==> config.mk <==
export PLATFORM = asap7
export DESIGN_NAME = lut_divider_32by16
export DESIGN_NICKNAME = d
export VERILOG_FILES = /design/src/rtl/lut_divider_32by16.sv
export SDC_FILE = /design/constraint.sdc
export NUM_CORES = 1
export LEC_CHECK = 0
export BUFFER_PORTS_ARGS = -buffer_cell BUFx2_ASAP7_75t_R
export CELL_PAD_IN_SITES_DETAIL_PLACEMENT = 1
export CELL_PAD_IN_SITES_GLOBAL_PLACEMENT = 2
export CORE_MARGIN = 1.2
export CORE_UTILIZATION = 35
export CORNER = TC
export DETAILED_ROUTE_END_ITERATION = 8
export PLACE_DENSITY = 0.88
export SETUP_SLACK_MARGIN = 15.0
export SYNTH_ARGS = -nofsm -noshare
export SYNTH_HDL_FRONTEND = slang
export SYNTH_SLANG_ARGS = --single-unit
==> constraint.sdc <==
# times in ps, capacitances in fF
create_clock -name clk -period 350 [get_ports clk]
set_input_delay 17.5 -clock clk [delete_from_list [all_inputs] [get_ports clk]]
set_output_delay 17.5 -clock clk [all_outputs]
set_load 2 [all_outputs]
==> src/rtl/lut_divider_32by16.sv <==
// ---------------------------------------------------------------------------
// lut_divider_32by16
//
// Iterative unsigned restoring divider: divides a 2*WIDTH-bit dividend (the
// product coming out of the 16x16 LUT multiplier) by a WIDTH-bit divisor.
// It produces one quotient bit per clock and returns both quotient and
// remainder, so a mul -> div round trip recovers the original operands.
//
// Handshake: a start pulse is accepted only in IDLE.
// - The operands are captured on the accepting edge.
// - busy is high while the RUN iterations are in progress.
// - done pulses for exactly one cycle when the results are valid.
// - Results and error flags hold until the next accepted start.
//
// Error fast path: a zero divisor, or a quotient that cannot fit in WIDTH
// bits, goes straight to DONE. busy never rises on this path.
//
// Ports:
//   clk          rising-edge clock
//   reset        synchronous, active-high reset; aborts any operation
//   start        request, sampled only in IDLE
//   dividend     [2*WIDTH-1:0] numerator, captured on accept
//   divisor      [WIDTH-1:0]   denominator, captured on accept
//   busy         high from the accepting edge until done
//   done         one-cycle pulse, results valid
//   quotient     [WIDTH-1:0] result
//   remainder    [WIDTH-1:0] result
//   div_by_zero  divisor was zero
//   overflow     quotient does not fit in WIDTH bits
// ---------------------------------------------------------------------------
module lut_divider_32by16 #(
    parameter int WIDTH = 16,
    parameter int CNT_W = 5
) (
    input  logic                 clk,
    input  logic                 reset,
    input  logic                 start,
    input  logic [2*WIDTH-1:0]   dividend,
    input  logic [WIDTH-1:0]     divisor,
    output logic                 busy,
    output logic                 done,
    output logic [WIDTH-1:0]     quotient,
    output logic [WIDTH-1:0]     remainder,
    output logic                 div_by_zero,
    output logic                 overflow
);

    typedef enum logic [1:0] {
        IDLE = 2'd0,
        RUN  = 2'd1,
        DONE = 2'd2
    } state_t;

    state_t             state, state_n;
    logic [WIDTH:0]     p, p_n;         // partial remainder, one guard bit
    logic [WIDTH-1:0]   q, q_n;         // dividend low half shifting out, quotient bits shifting in
    logic [CNT_W-1:0]   cnt, cnt_n;
    logic [WIDTH-1:0]   dvsr, dvsr_n;
    logic [WIDTH-1:0]   quo_n, rem_n;
    logic               dbz_n, ovf_n;

    // Trial value for the current iteration. p stays below the divisor, so
    // its low WIDTH bits are all that matter when shifting in the next bit.
    logic [WIDTH:0]     trial;
    logic               qbit;

    always_comb begin
        state_n = state;
        p_n     = p;
        q_n     = q;
        cnt_n   = cnt;
        dvsr_n  = dvsr;
        quo_n   = quotient;
        rem_n   = remainder;
        dbz_n   = div_by_zero;
        ovf_n   = overflow;
        trial   = {p[WIDTH-1:0], q[WIDTH-1]};
        qbit    = 1'b0;

        case (state)
            IDLE: begin
                if (start) begin
                    dvsr_n = divisor;
                    dbz_n  = 1'b0;
                    ovf_n  = 1'b0;
                    quo_n  = '0;
                    rem_n  = '0;
                    if (divisor == '0) begin
                        state_n = DONE;
                        dbz_n   = 1'b1;
                        quo_n   = '1;
                        rem_n   = dividend[WIDTH-1:0];
                    end else if (dividend[2*WIDTH-1:WIDTH] >= divisor) begin
                        // The high half already reaches the divisor, so the
                        // quotient needs more than WIDTH bits.
                        state_n = DONE;
                        ovf_n   = 1'b1;
                        quo_n   = '1;
                        rem_n   = '0;
                    end else begin
                        state_n = RUN;
                        p_n     = {1'b0, dividend[2*WIDTH-1:WIDTH]};
                        q_n     = dividend[WIDTH-1:0];
                        cnt_n   = CNT_W'(WIDTH);
                    end
                end
            end

            RUN: begin
                if (trial >= {1'b0, dvsr}) begin
                    p_n  = trial - {1'b0, dvsr};
                    qbit = 1'b1;
                end else begin
                    p_n  = trial;
                    qbit = 1'b0;
                end
                q_n   = {q[WIDTH-2:0], qbit};
                cnt_n = cnt - 1'b1;
                // The last iteration loads the results directly, so they are
                // valid in the same cycle that done is high.
                if (cnt == CNT_W'(1)) begin
                    state_n = DONE;
                    quo_n   = q_n;
                    rem_n   = p_n[WIDTH-1:0];
                end
            end

            DONE: begin
                state_n = IDLE;
            end

            default: begin
                state_n = IDLE;
            end
        endcase
    end

    always_ff @(posedge clk) begin
        if (reset) begin
            state       <= IDLE;
            p           <= '0;
            q           <= '0;
            cnt         <= '0;
            dvsr        <= '0;
            quotient    <= '0;
            remainder   <= '0;
            div_by_zero <= 1'b0;
            overflow    <= 1'b0;
        end else begin
            state       <= state_n;
            p           <= p_n;
            q           <= q_n;
            cnt         <= cnt_n;
            dvsr        <= dvsr_n;
            quotient    <= quo_n;
            remainder   <= rem_n;
            div_by_zero <= dbz_n;
            overflow    <= ovf_n;
        end
    end

    // Pure decodes of the state register: no path from any input.
    assign busy = (state == RUN);
    assign done = (state == DONE);

endmodule

=== Word level (Yosys, flattened, before mapping) ===
Index checks and enable logic that the tools add are counted.

* Flip-flop bits (word level): 89
* Latch bits: 0
* Bits in writable memories: 0
* Memory bits (read-only): 0
* Input bits: 51
* Output and inout port bits: 36
* Word-level logic and storage cells: 58
* Memories: 0

* Add/subtract/negate cells: 2
* Multiply operators: 0
* Div/mod/pow operators: 0
* Magnitude comparators: 2
* Equality and inequality tests: 7
* Shift-type cells: 0
* Mux-type cells: 31
* Bitwise gates (word level): 0
* Reduce and logical (&&, ||, !) cells: 7

{| class="wikitable"
|+ Operator list
! operator !! count
|-
| $mux W16 || 14
|-
| $pmux W16 S2 || 4
|-
| $ge A17 B16 Y1 || 1
|-
| $ge A16 B16 Y1 || 1
|-
| $logic_not A16 Y1 || 1
|-
| $sub A16 B16 Y16 || 1
|-
| $mux W5 || 3
|-
| $pmux W5 S2 || 1
|-
| $mux W2 || 4
|-
| $ne A2 B2 Y1 const B || 3
|-
| $eq A5 B1 Y1 const B || 1
|-
| $sub A5 B1 Y5 const B || 1
|-
| $mux W1 || 4
|-
| $pmux W2 S2 || 1
|-
| $reduce_and A2 Y1 || 2
|-
| $reduce_and A4 Y1 || 1
|-
| $reduce_and A3 Y1 || 1
|-
| $eq A2 B1 Y1 const B || 1
|-
| $eq A2 B2 Y1 const B || 1
|-
| $logic_not A2 Y1 || 1
|-
| $ne A2 B1 Y1 const B || 1
|-
| $reduce_bool A2 Y1 || 1
|}

=== Logic depth before layout (Yosys ltp) ===
Gate-level depths: netlist (run 1).

* Depth after elaboration: 5
* Gate-level depth with buffers: 12
* Depth with buffers taken out: 11

=== Least setup slack after synthesis (run 1) ===
OpenSTA, ideal clock, no wires.

* Path type: register to register
* Start point: register dvsr[3]
* End point: register remainder[11]
* Library setup time: 20.6 ps
* Arrival: 346.6 ps
* Data required time: 329.4 ps
* Slack: -17.2 ps
* Cell stages (with the launch flop): 10
* Buffers on the path: 0
* Period minus slack after synthesis: 367.2 ps
* Cell sequence: DFFHQNx1 > INVx3 > OA211x2 > OR5x1 > AO21x2 > NAND2x2 > AOI221x1 > OR5x1 > OA21x2 > AOI221x1

* Cells in the longest elaborated chain, start to end: 4
* Elaborated cells between the ends (all ways): 5
* Classes of those cells: add/sub: 1; order compare: 1; mux: 3

{| class="wikitable"
|+ RTL lines
! element !! line !! source
|-
| start: declaration || 58 || <nowiki>logic [WIDTH-1:0] dvsr, dvsr_n;</nowiki>
|-
| start signal: assignment || 154 || <nowiki>dvsr <= dvsr_n;</nowiki>
|-
| $sub A16 B16 Y16 or $ge A17 B16 Y1 (tied branches) || 111, 110 ||
|-
| $mux W16 * || 110 || <nowiki>if (trial >= {1'b0, dvsr}) begin</nowiki>
|-
| $mux W16 * || 121 || <nowiki>if (cnt == CNT_W'(1)) begin</nowiki>
|-
| $pmux W16 S2 * || 80 || <nowiki>case (state)</nowiki>
|-
| end signal: assignment || 156 || <nowiki>remainder <= rem_n;</nowiki>
|-
| end: declaration || 43 || <nowiki>output logic [WIDTH-1:0] remainder,</nowiki>
|}

Every way passes the cells marked *; elsewhere a longest branch is shown, timed or not. The select of a mux whose other input is x is not followed.
A chain may end at the register's enable or synchronous reset.

=== Worst setup path in the final report (run 1) ===
* Start point: register dvsr[4]
* End point: register remainder[8]

Same word-level chain as after synthesis.

==> run_results.csv, run 1 <==
group,metric,value,unit
cts,tritoncts,"built",
grt,gr_util_all_layers,7.967,%
floorplan,rows,57,
power_and_ir_drop,totalPowerFinal,1.311,mW
placement,routabilityCongestion,0.5435,
power_and_ir_drop,vdd.ir_drop.worst,3817,uV
placement,dp_worst_setup_slack,-4.434,ps
layout,areaGrowthSynthToFinish,25.18,%
setup_path,setup.worst_path.class,"reg2reg",
synth,syn-instance-count,688,
timing,final_max_tran_viols,0,
floorplan,die-area,330.3,um2
layout,seqCellArea,25.97,um2
run_status,status,"finished, violations left",
cts,numCtsBuffers,9,
synth,synth_area,87.09,um2
setup_path,cp.buffers_inverters,2,
cts,clock_latency_reported_for_the_late_side_of_the_worst_skew_pair,69,ps
layout,final_common_cell,"BUFx2",
synth,synth_cell_types,48,
job,max_cap_viol_count,0,
cts,cts.root.buffer_cell,"BUFx4",
timing,finalSetupViolCount,14,
synth,synth-main-ff-cell,"DFFHQNx1",
detailed_routing,via_per_inst,6.964,
grt,grt_pass1_wl,3.325,mm
layout,insertedDiodeCount,0,
timing,hold_slack,2.800,ps
layout,layout.filler_cells,1624,
synth,synth_fp_nets,740,
synth,avg_cell_area_syn,0.1266,um2
layout,nets,934,
power_and_ir_drop,pwr-share-clk,18.9,%
setup_path,timing.critical_path.from_type,"flop",
setup_path,crit_path_max_incr_delay,63,ps
floorplan,horiz_die_dim,18.17,um
timing,timing.max_slew.rel_slack,51.88,%
setup_path,worst-endpoint-arrival,411,ps
detailed_routing,drtAntennaViolNets,0,
setup_path,required,401,ps
floorplan,placeableCoreArea,241.8,um2
grt,total_congestion_overflow,0,
setup_path,worstPathMaxFanout,5,
synth,seq_area_frac_synth,29.80,%
layout,layout.cells.most_common_list,"BUFx2 (136), DFFHQNx1 (88), INVx1 (84)",
run_status,violations,"setup timing",
setup_path,timing.critical_path.cells,"INVx2 -> OA211x2 -> OR5x1 -> AO21x2 -> NAND2x2 -> AOI221x1 -> BUFx3 -> OA21x2 -> OR3x2 -> AOI221x1",
synth,synth_seq_cells,89,
power_and_ir_drop,power_density,12030,mW/mm2
detailed_routing,route.final.wire_length,2.200,mm
cts,cts_sinks,89,
layout,final_layout_size_suffix_gt1_share,50.06,%
floorplan,floorplan.io_pins,87,
synth,share_of_synthesized_registers_carrying_an_async_set_or_reset,0,%
setup_path,critPathCaptureType,"flop",
grt,grt_pass1_vias,6515,
detailed_routing,detailroute.wirelength.m4,150,um
worst_hold_path,hp-class,"in2reg",
timing,timing.final.crit_period,359.7,ps
layout,multi_input_comb_area,54.47,um2
power_and_ir_drop,seq_power_share,30.9,%
floorplan,die-height,18.17,um
timing,max_freq,2780,MHz
floorplan,floorplan.initialDensity,36.01,%
power_and_ir_drop,netSwitchingFraction,36.47,%
detailed_routing,route.layer.m2.wl,897,um
timing,rsz0062_at_grt,"yes",
detailed_routing,via_count,6971,
power_and_ir_drop,netSwitchingPower,478.2,uW
cts,path_clk_slew,33,ps
power_and_ir_drop,leakage,93.72,nW
detailed_routing,detailedRoute.firstIterationViolations,152,
timing,worstMarginPinSlew,154.0,ps
detailed_routing,top_signal_layer_used,"M5",
power_and_ir_drop,comb_power_share,50.1,%
timing,post-route-period-util,102.8,%
grt,maximum_number_of_pins_on_one_net_before_global_route_repair,36,
setup_path,cpLargestDelayFamily,"compound AO/OA/AOI/OAI gates",
placement,port-buffer-count,86,
power_and_ir_drop,intPower,832.9,uW
timing,totalNegativeSetupSlack,-47.52,ps
timing,postLayoutSetupSlackWorst,-9.655,ps
detailed_routing,drt-pass1-iter-count,3,
cts,clock_path_buffers,2,
timing,timing.clock.skew,5.901,ps
cts,htreeDepth,3,
detailed_routing,remaining_design_rule_violation_count,0,
placement,hpwlAfterDp,1.680,mm
timing,timing.final.hold_violations,0,
setup_path,path_common_cell,"AOI221x1",
setup_path,critPathSlowestCell,"DFFHQNx1",
synth,synthesis.yosys.warnings,1,
detailed_routing,m3WireLength,1.095,mm
detailed_routing,wl_per_cell,2.198,um
## state kept, by name, indices dropped and copies added, names as in the netlist
| name | count |
|---|---|
| cnt | 5 |
| div_by_zero | 1 |
| dvsr | 16 |
| overflow | 1 |
| p | 16 |
| q | 16 |
| quotient | 16 |
| remainder | 16 |
| state | 2 |
## power by group through the flow
stage          logic [mW]  clock network [mW]  registers [mW]
6_report            0.657               0.248           0.406
4_1_cts             0.643               0.250           0.406
2_1_floorplan       0.474                   0           0.418
5_1_grt             0.686               0.260           0.409
3_5_place_dp        0.596                   0           0.420
3_3_place_gp        0.590                   0           0.419
## cell families (layout without fill, tap and decap cells)
family | after synthesis | after routing | synth area share (%)
XOR/XNOR | 31 | 31 | 5.709
buffers and inverters | 133 | 332 | 8.723
AND/OR/NAND/NOR | 197 | 197 | 21.50
AO/OA/AOI/OAI | 230 | 230 | 32.98
flip-flops | 89 | 89 | 29.80
adder cells (fa/ha/maj) | 8 | 8 | 1.289
## per-layer routing
metal,up-vias,track usage [%]
M1,2794,-
M2,3840,18.02
M3,279,16.70
M4,58,2.086
M5,0,1.753
M6,0,0
M7,-,0
## worst reg2reg max path: cells and delay by family (launching register included)
kind                   cells  stage delay (ps)
AOI/OAI and AO/OA          5              134
buffers and inverters      2               47
DFF                        1               63
and+or+nand+nor            3               97
## cells in the mapped netlist (21+ instances only)
library cell	n	area [um2]
INVx1	87	3.805
AND2x2	29	2.537
DFFHQNx1	89	25.95
AOI21x1	21	2.449
NAND2x1	68	5.949
AND3x1	21	1.837
AO21x1	38	3.324
BUFx2	35	2.552
OA211x2	64	7.465
NOR2x1	22	1.925
XNOR2x2	28	4.491
## metrics by stage
stage	cells	util [%]	instance area [um2]
floorplan	688	-	87.26
global placement	915	41.20	99.64
detailed placement	915	41.20	99.64
CTS	993	44.75	108.2
global route	1001	45.08	109.0
finish	1001	45.08	109.0
## path summary, 6_finish.rpt
path	from	end	slack [ps]	cells after the start
max	dvsr[4]	remainder[8]	-10	10
min	dividend[17]	p[1]	3	5
max reg2reg	dvsr[4]	remainder[8]	-10	10
min reg2reg	div_by_zero	div_by_zero	61	1
## repair_timing
action,4_1_cts,5_1_grt
gates cloned,1,0
resized for setup,23,4
pin swaps,37,13
hold buffers,49,1
setup buffers,15,8
endpoints found under the hold margin,42,1
setup endpoints to repair,30,34
## area by class of cell
type	instances	area share, %
well taps	114	3.049
clock buffers	13	1.939
flip-flops and latches	89	23.82
repair buffers	225	16.74
multi-input cells	466	49.97
inverters	91	3.758
clock inverters	3	0.7222
Power figures use the tool's default switching activity.
==> run 2: changes to the inputs <==
==> constraint.sdc (replaced) <==
# times in ps, capacitances in fF
create_clock -name clk -period 330 [get_ports clk]
set_input_delay 16.5 -clock clk [delete_from_list [all_inputs] [get_ports clk]]
set_output_delay 16.5 -clock clk [all_outputs]
set_load 2 [all_outputs]
==> run 2 against run 1 <==
Compared with the run above:
- the run still ends with setup timing unresolved
- clock power shrank 11%
- maximum frequency increased by 0.49%
- via count increased by 1.5%
- critical path depth unchanged
- worst hold slack gained 0.66 ps
- worst setup slack worse by 18 ps
- combinational power is 8.4% higher
- final cell count up 2.9%
- sequential share of layout area shrank 0.40 points
- flip-flop and latch count is the same
- global-route usage about the same
==> run_results.csv, run 2 (synthesis gave the netlist of run 1 again) <==
group,metric,value,unit
run_status,status,"finished, violations left",
run_status,violations,"setup timing",
setup_path,crit_path_max_incr_delay,64,ps
timing,postLayoutSetupSlackWorst,-27.89,ps
floorplan,horiz_die_dim,18.17,um
timing,max_freq,2794,MHz
timing,totalNegativeSetupSlack,-581.5,ps
worst_hold_path,holdPathStages,5,
detailed_routing,via_count,7079,
setup_path,worst-endpoint-arrival,408,ps
cts,clock_latency_reported_for_the_late_side_of_the_worst_skew_pair,69,ps
timing,finalSetupViolCount,34,
setup_path,cp.buffers_inverters,1,
placement,port-buffer-count,86,
detailed_routing,drtAntennaViolNets,0,
grt,grt_pass1_wl,3.389,mm
power_and_ir_drop,netSwitchingPower,510.4,uW
detailed_routing,drt-pass1-iter-count,4,
detailed_routing,detailedRoute.firstIterationViolations,172,
power_and_ir_drop,intPower,853.1,uW
timing,timing.final.crit_period,357.9,ps
setup_path,critPathSlowestCell,"DFFHQNx1",
layout,final_common_cell,"BUFx2",
setup_path,worst-r2r-cell-count,10,
timing,rsz0062_at_grt,"yes",
floorplan,placeableCoreArea,241.8,um2
setup_path,crit-reg2reg-launch,"p[4]",
layout,layout.cells.most_common_list,"BUFx2 (133), BUFx3 (109), DFFHQNx1 (88)",
floorplan,die-height,18.17,um
layout,nets,963,
timing,post-route-period-util,108.5,%
placement,routabilityCongestion,0.5719,
layout,insertedDiodeCount,0,
power_and_ir_drop,pwr-share-clk,16.2,%
setup_path,worstPathMaxFanout,9,
placement,hpwlAfterDp,1.702,mm
power_and_ir_drop,vdd.ir_drop.worst,3716,uV
setup_path,setup.worst_path.class,"reg2reg",
floorplan,floorplan.io_pins,87,
worst_hold_path,worst_min_delay_path_endpoint,"p[1]",
cts,path_clk_slew,31,ps
setup_path,timing.critical_path.from_type,"flop",
setup_path,timing.critical_path.cells,"XNOR2x2 -> NAND2x1 -> OR5x1 -> AO21x2 -> NAND2x2 -> AOI221x1 -> BUFx6f -> OR5x1 -> OA21x2 -> AOI221x1",
timing,final_max_tran_viols,0,
cts,numCtsBuffers,9,
grt,gr_util_all_layers,8.010,%
layout,areaGrowthSynthToFinish,27.31,%
power_and_ir_drop,netSwitchingFraction,37.43,%
layout,final_layout_size_suffix_gt1_share,51.20,%
power_and_ir_drop,comb_power_share,52.2,%
timing,worstMarginPinSlew,157.9,ps
detailed_routing,wl_per_cell,2.111,um
job,max_cap_viol_count,0,
worst_hold_path,hp-class,"in2reg",
worst_hold_path,hp-start,"dividend[17]",
cts,tritoncts,"built",
detailed_routing,remaining_design_rule_violation_count,0,
cts,cts_sinks,89,
setup_path,cpLargestDelayFamily,"simple AND/OR/NAND/NOR gates",
detailed_routing,route.final.wire_length,2.174,mm
detailed_routing,via_per_inst,6.873,
grt,grt_pass1_vias,6766,
timing,timing.max_slew.rel_slack,50.66,%
cts,cts.root.buffer_cell,"BUFx4",
floorplan,die-area,330.3,um2
timing,timing.final.hold_violations,0,
power_and_ir_drop,totalPowerFinal,1.364,mW
power_and_ir_drop,seq_power_share,31.6,%
layout,layout.filler_cells,1624,
cts,clock_path_buffers,2,
power_and_ir_drop,leakage,97.66,nW
setup_path,reg2reg_slack,-28,ps
power_and_ir_drop,power_density,12300,mW/mm2
timing,timing.clock.skew,6.066,ps
cts,htreeDepth,3,
setup_path,rr_endpoint,"remainder[11]",
floorplan,floorplan.initialDensity,36.01,%
setup_path,critPathCaptureType,"flop",
setup_path,required,380,ps
floorplan,rows,57,
grt,total_congestion_overflow,0,
grt,maximum_number_of_pins_on_one_net_before_global_route_repair,39,
==> run 2: cell count changes in the layout (fill, tap and decap cells not counted), sizes merged <==
cell	delta
INV	+3
CKINVDC	-1
BUF	+27
==> run 2: cell type report <==
class | count | area (um2) | share of cell area, %
clock buffers | 11 | 1.429 | 1.289
clock inverters | 5 | 0.7436 | 0.6707
inverters | 91 | 4.082 | 3.682
multi-input cells | 466 | 54.27 | 48.95
flip-flops and latches | 89 | 25.97 | 23.42
well taps | 114 | 3.324 | 2.998
repair buffers | 254 | 21.05 | 18.99
==> run 2: stage by stage <==
step | instances | worst slack (ps) | util (%) | hold slack, ps | instance area, um2
detailed placement | 954 | -26.05 | 42.68 | 45.88 | 103.2
floorplan | 688 | -30.57 | - | 23.18 | 87.26
global route | 1030 | -38.39 | 45.84 | 0.5666 | 110.9
finish | 1030 | -27.89 | 45.84 | 3.457 | 110.9
global placement | 954 | -19.44 | 42.68 | 45.31 | 103.2
CTS | 1025 | -25.30 | 45.58 | 1.226 | 110.2
==> run 2: worst min-delay path, stage by stage <==
cell,delay [ps]
BUFx2,15
BUFx2,18
BUFx2,19
AOI22x1,11
AOI21x1,9
==> run 2: power by group through the flow <==
stage / Combinational, mW / Sequential (mW) / Clock [mW]
finish: 0.712 / 0.431 / 0.220
global route: 0.744 / 0.435 / 0.231
CTS: 0.702 / 0.431 / 0.222
detailed placement: 0.662 / 0.445 / 0
global placement: 0.654 / 0.445 / 0
floorplan: 0.503 / 0.443 / 0
==> run 2: per-layer routing <==
layer	global-route usage, %	vias up	wire [um]
M3	16.76	285	1084
M1	-	2852	-
M7	0	-	0
M5	1.827	0	63
M2	18.29	3882	881
M6	0	0	0
M4	1.872	60	145
==> run 2: timing repair <==
item                                    CTS  global route
hold buffers                             46             0
pin swaps                                30            11
endpoints found under the setup margin   34            35
hold endpoints to repair                 44             0
gates cloned                              1             0
resized for setup                        18             4
setup buffers                             8             6
==> run 2: worst max path at each step <==
stage | cells after the start | slack (ps) | from | end
6_report | 10 | -28 | p[4] | remainder[11]
5_1_grt | 10 | -38 | p[4] | remainder[11]
4_1_cts | 10 | -25 | dvsr[7] | remainder[11]
3_5_place_dp | 11 | -26 | dvsr[0] | remainder[14]
3_3_place_gp | 11 | -19 | dvsr[0] | remainder[14]
2_1_floorplan | 9 | -31 | p[5] | remainder[11]
==> run 3: changes to the inputs <==
--- a/config.mk
+++ b/config.mk
@@ -11,8 +11,10 @@
 export CORE_MARGIN = 1.2
 export CORE_UTILIZATION = 35
 export CORNER = TC
+export CTS_BUF_LIST = BUFx16f_ASAP7_75t_R
 export DETAILED_ROUTE_END_ITERATION = 8
 export PLACE_DENSITY = 0.88
+export RECOVER_POWER = 50
 export SETUP_SLACK_MARGIN = 15.0
 export SYNTH_ARGS = -nofsm -noshare
 export SYNTH_HDL_FRONTEND = slang
==> run 3 against run 2 <==
Compared with the run above:
- the flow still finishes with violations (setup timing)
- clock-buffer cell count is 1 lower
- worst setup slack worse by 4.8 ps
- cell area is 0.64% lower
- first-iteration DRC count is 2.3% higher
- worst hold slack worse by 0.68 ps
- critical path depth stayed put
- sequential share of layout area is 0.14 points higher
- highest routed layer unchanged
==> run_results.csv, run 3 (synthesis gave the netlist of run 1 again) <==
group,metric,value,unit
detailed_routing,detailroute.wirelength.m4,131,um
placement,hpwlAfterDp,1.702,mm
floorplan,die-height,18.17,um
floorplan,floorplan.io_pins,87,
timing,hold_slack,2.774,ps
detailed_routing,route.layer.m2.wl,888,um
detailed_routing,route.final.wire_length,2.168,mm
setup_path,reg2reg_slack,-33,ps
detailed_routing,via_count,6973,
timing,timing.clock.skew,4.563,ps
floorplan,placeableCoreArea,241.8,um2
setup_path,worst-endpoint-arrival,389,ps
worst_hold_path,holdPathStages,2,
floorplan,rows,57,
setup_path,timing.critical_path.from_type,"flop",
worst_hold_path,worst_min_delay_path_endpoint,"dvsr[5]",
grt,gr_util_all_layers,7.959,%
timing,finalSetupViolCount,34,
floorplan,horiz_die_dim,18.17,um
grt,maximum_number_of_pins_on_one_net_before_global_route_repair,39,
grt,total_congestion_overflow,0,
detailed_routing,remaining_design_rule_violation_count,0,
timing,rsz0062_at_grt,"yes",
detailed_routing,wl_per_cell,2.172,um
cts,cts_sinks,89,
floorplan,floorplan.initialDensity,36.01,%
power_and_ir_drop,leakage,98.42,nW
timing,final_max_tran_viols,0,
cts,path_clk_slew,13,ps
timing,worstMarginPinSlew,159.2,ps
setup_path,worst-r2r-cell-count,10,
placement,routabilityCongestion,0.5719,
floorplan,die-area,330.3,um2
run_status,status,"finished, violations left",
job,max_cap_viol_count,0,
layout,areaGrowthSynthToFinish,26.49,%
layout,postLayoutCoreUtil,45.55,%
setup_path,rr_endpoint,"remainder[11]",
power_and_ir_drop,power_density,13740,mW/mm2
setup_path,setup.worst_path.class,"reg2reg",
setup_path,worstPathMaxFanout,10,
cts,htreeDepth,3,
detailed_routing,drtAntennaViolNets,0,
cts,numCtsBuffers,9,
timing,timing.max_slew.rel_slack,50.24,%
timing,max_freq,2757,MHz
worst_hold_path,hp-start,"divisor[5]",
detailed_routing,detailedRoute.firstIterationViolations,176,
layout,final_common_cell,"BUFx3",
timing,postLayoutSetupSlackWorst,-32.65,ps
timing,timing.final.hold_violations,0,
detailed_routing,top_signal_layer_used,"M5",
setup_path,required,357,ps
power_and_ir_drop,vdd.ir_drop.worst,4719,uV
cts,cts.root.buffer_cell,"BUFx16f",
timing,timing.final.crit_period,362.7,ps
setup_path,crit-reg2reg-launch,"dvsr[7]",
detailed_routing,via_per_inst,6.987,
setup_path,critPathCaptureType,"flop",
layout,final_layout_size_suffix_gt1_share,49.21,%
layout,layout.cells.most_common_list,"BUFx3 (111), BUFx2 (101), DFFHQNx1 (89)",
cts,tritoncts,"built",
detailed_routing,m3WireLength,1.080,mm
detailed_routing,drt-pass1-iter-count,4,
cts,clock_path_buffers,2,
run_status,violations,"setup timing",
grt,grt_pass1_wl,3.348,mm
layout,nets,931,
worst_hold_path,hp-class,"in2reg",
layout,insertedDiodeCount,0,
placement,port-buffer-count,86,
grt,grt_pass1_vias,6632,
cts,clock_latency_reported_for_the_late_side_of_the_worst_skew_pair,49,ps
timing,post-route-period-util,109.9,%
==> run 3: how the worst max path moves through the flow <==
stage	end	depth (start not counted)	startpoint
5_1_grt	remainder[11]	10	dvsr[7]
4_1_cts	remainder[11]	10	dvsr[7]
6_report	remainder[11]	10	dvsr[7]
2_1_floorplan	remainder[11]	9	p[5]
3_3_place_gp	remainder[14]	11	dvsr[0]
3_5_place_dp	remainder[14]	11	dvsr[0]
==> run 3: where the power goes <==
group          switching (mW)  total, mW  internal [mW]  leakage, nW
Clock                   0.150      0.368          0.219         5.82
Sequential             0.0380      0.437          0.399         20.1
Combinational           0.345      0.708          0.364         72.5
Total                   0.532       1.51          0.981         98.4
==> run 3: final cells by class <==
| cell class | count | area (um2) |
|---|---|---|
| repair buffers | 222 | 18.53 |
| clock inverters | 6 | 0.7873 |
| clock buffers | 10 | 3.208 |
| flip-flops and latches | 89 | 25.95 |
| fillers | 1592 | 131.7 |
| well taps | 114 | 3.324 |
| inverters | 91 | 4.068 |
| multi-input cells | 466 | 54.28 |
==> run 3: metal layers <==
layer | GRT usage (%) | vias to the layer above
M1 | - | 2788
M5 | 2.024 | 0
M6 | 0 | 0
M4 | 1.884 | 61
M3 | 16.60 | 272
M2 | 18.04 | 3852
M7 | 0 | -
==> run 3: per-stage QoR <==
step	cell area, um2	cells	power [mW]	setup TNS (ps)	setup WS [ps]
4_1_cts	109.6	991	1.500	-476.0	-27.29
3_5_place_dp	103.2	954	1.108	-374.2	-26.05
5_1_grt	110.2	998	1.560	-970.3	-42.22
2_1_floorplan	87.26	688	0.9462	-611.1	-30.57
3_3_place_gp	103.2	954	1.099	-264.5	-19.44
6_report	110.2	998	1.514	-666.4	-32.65
==> run 3: what timing repair did <==
action	CTS	global route
pin swaps	30	10
endpoints found under the hold margin	11	0
gates cloned	1	0
setup endpoints to repair	34	34
hold buffers	11	0
resized for setup	18	3
setup buffers	10	7
==> run 3: worst max-delay path: stages, from the launching register on <==
cell and delay, ps:
DFFHQNx1 54, INVx1 13, OA211x2 39, OR5x1 43, AO21x2 32, NAND2x2 18, AOI221x1 24, BUFx6f 28
OR5x1 47, OA21x2 22, AOI221x1 16
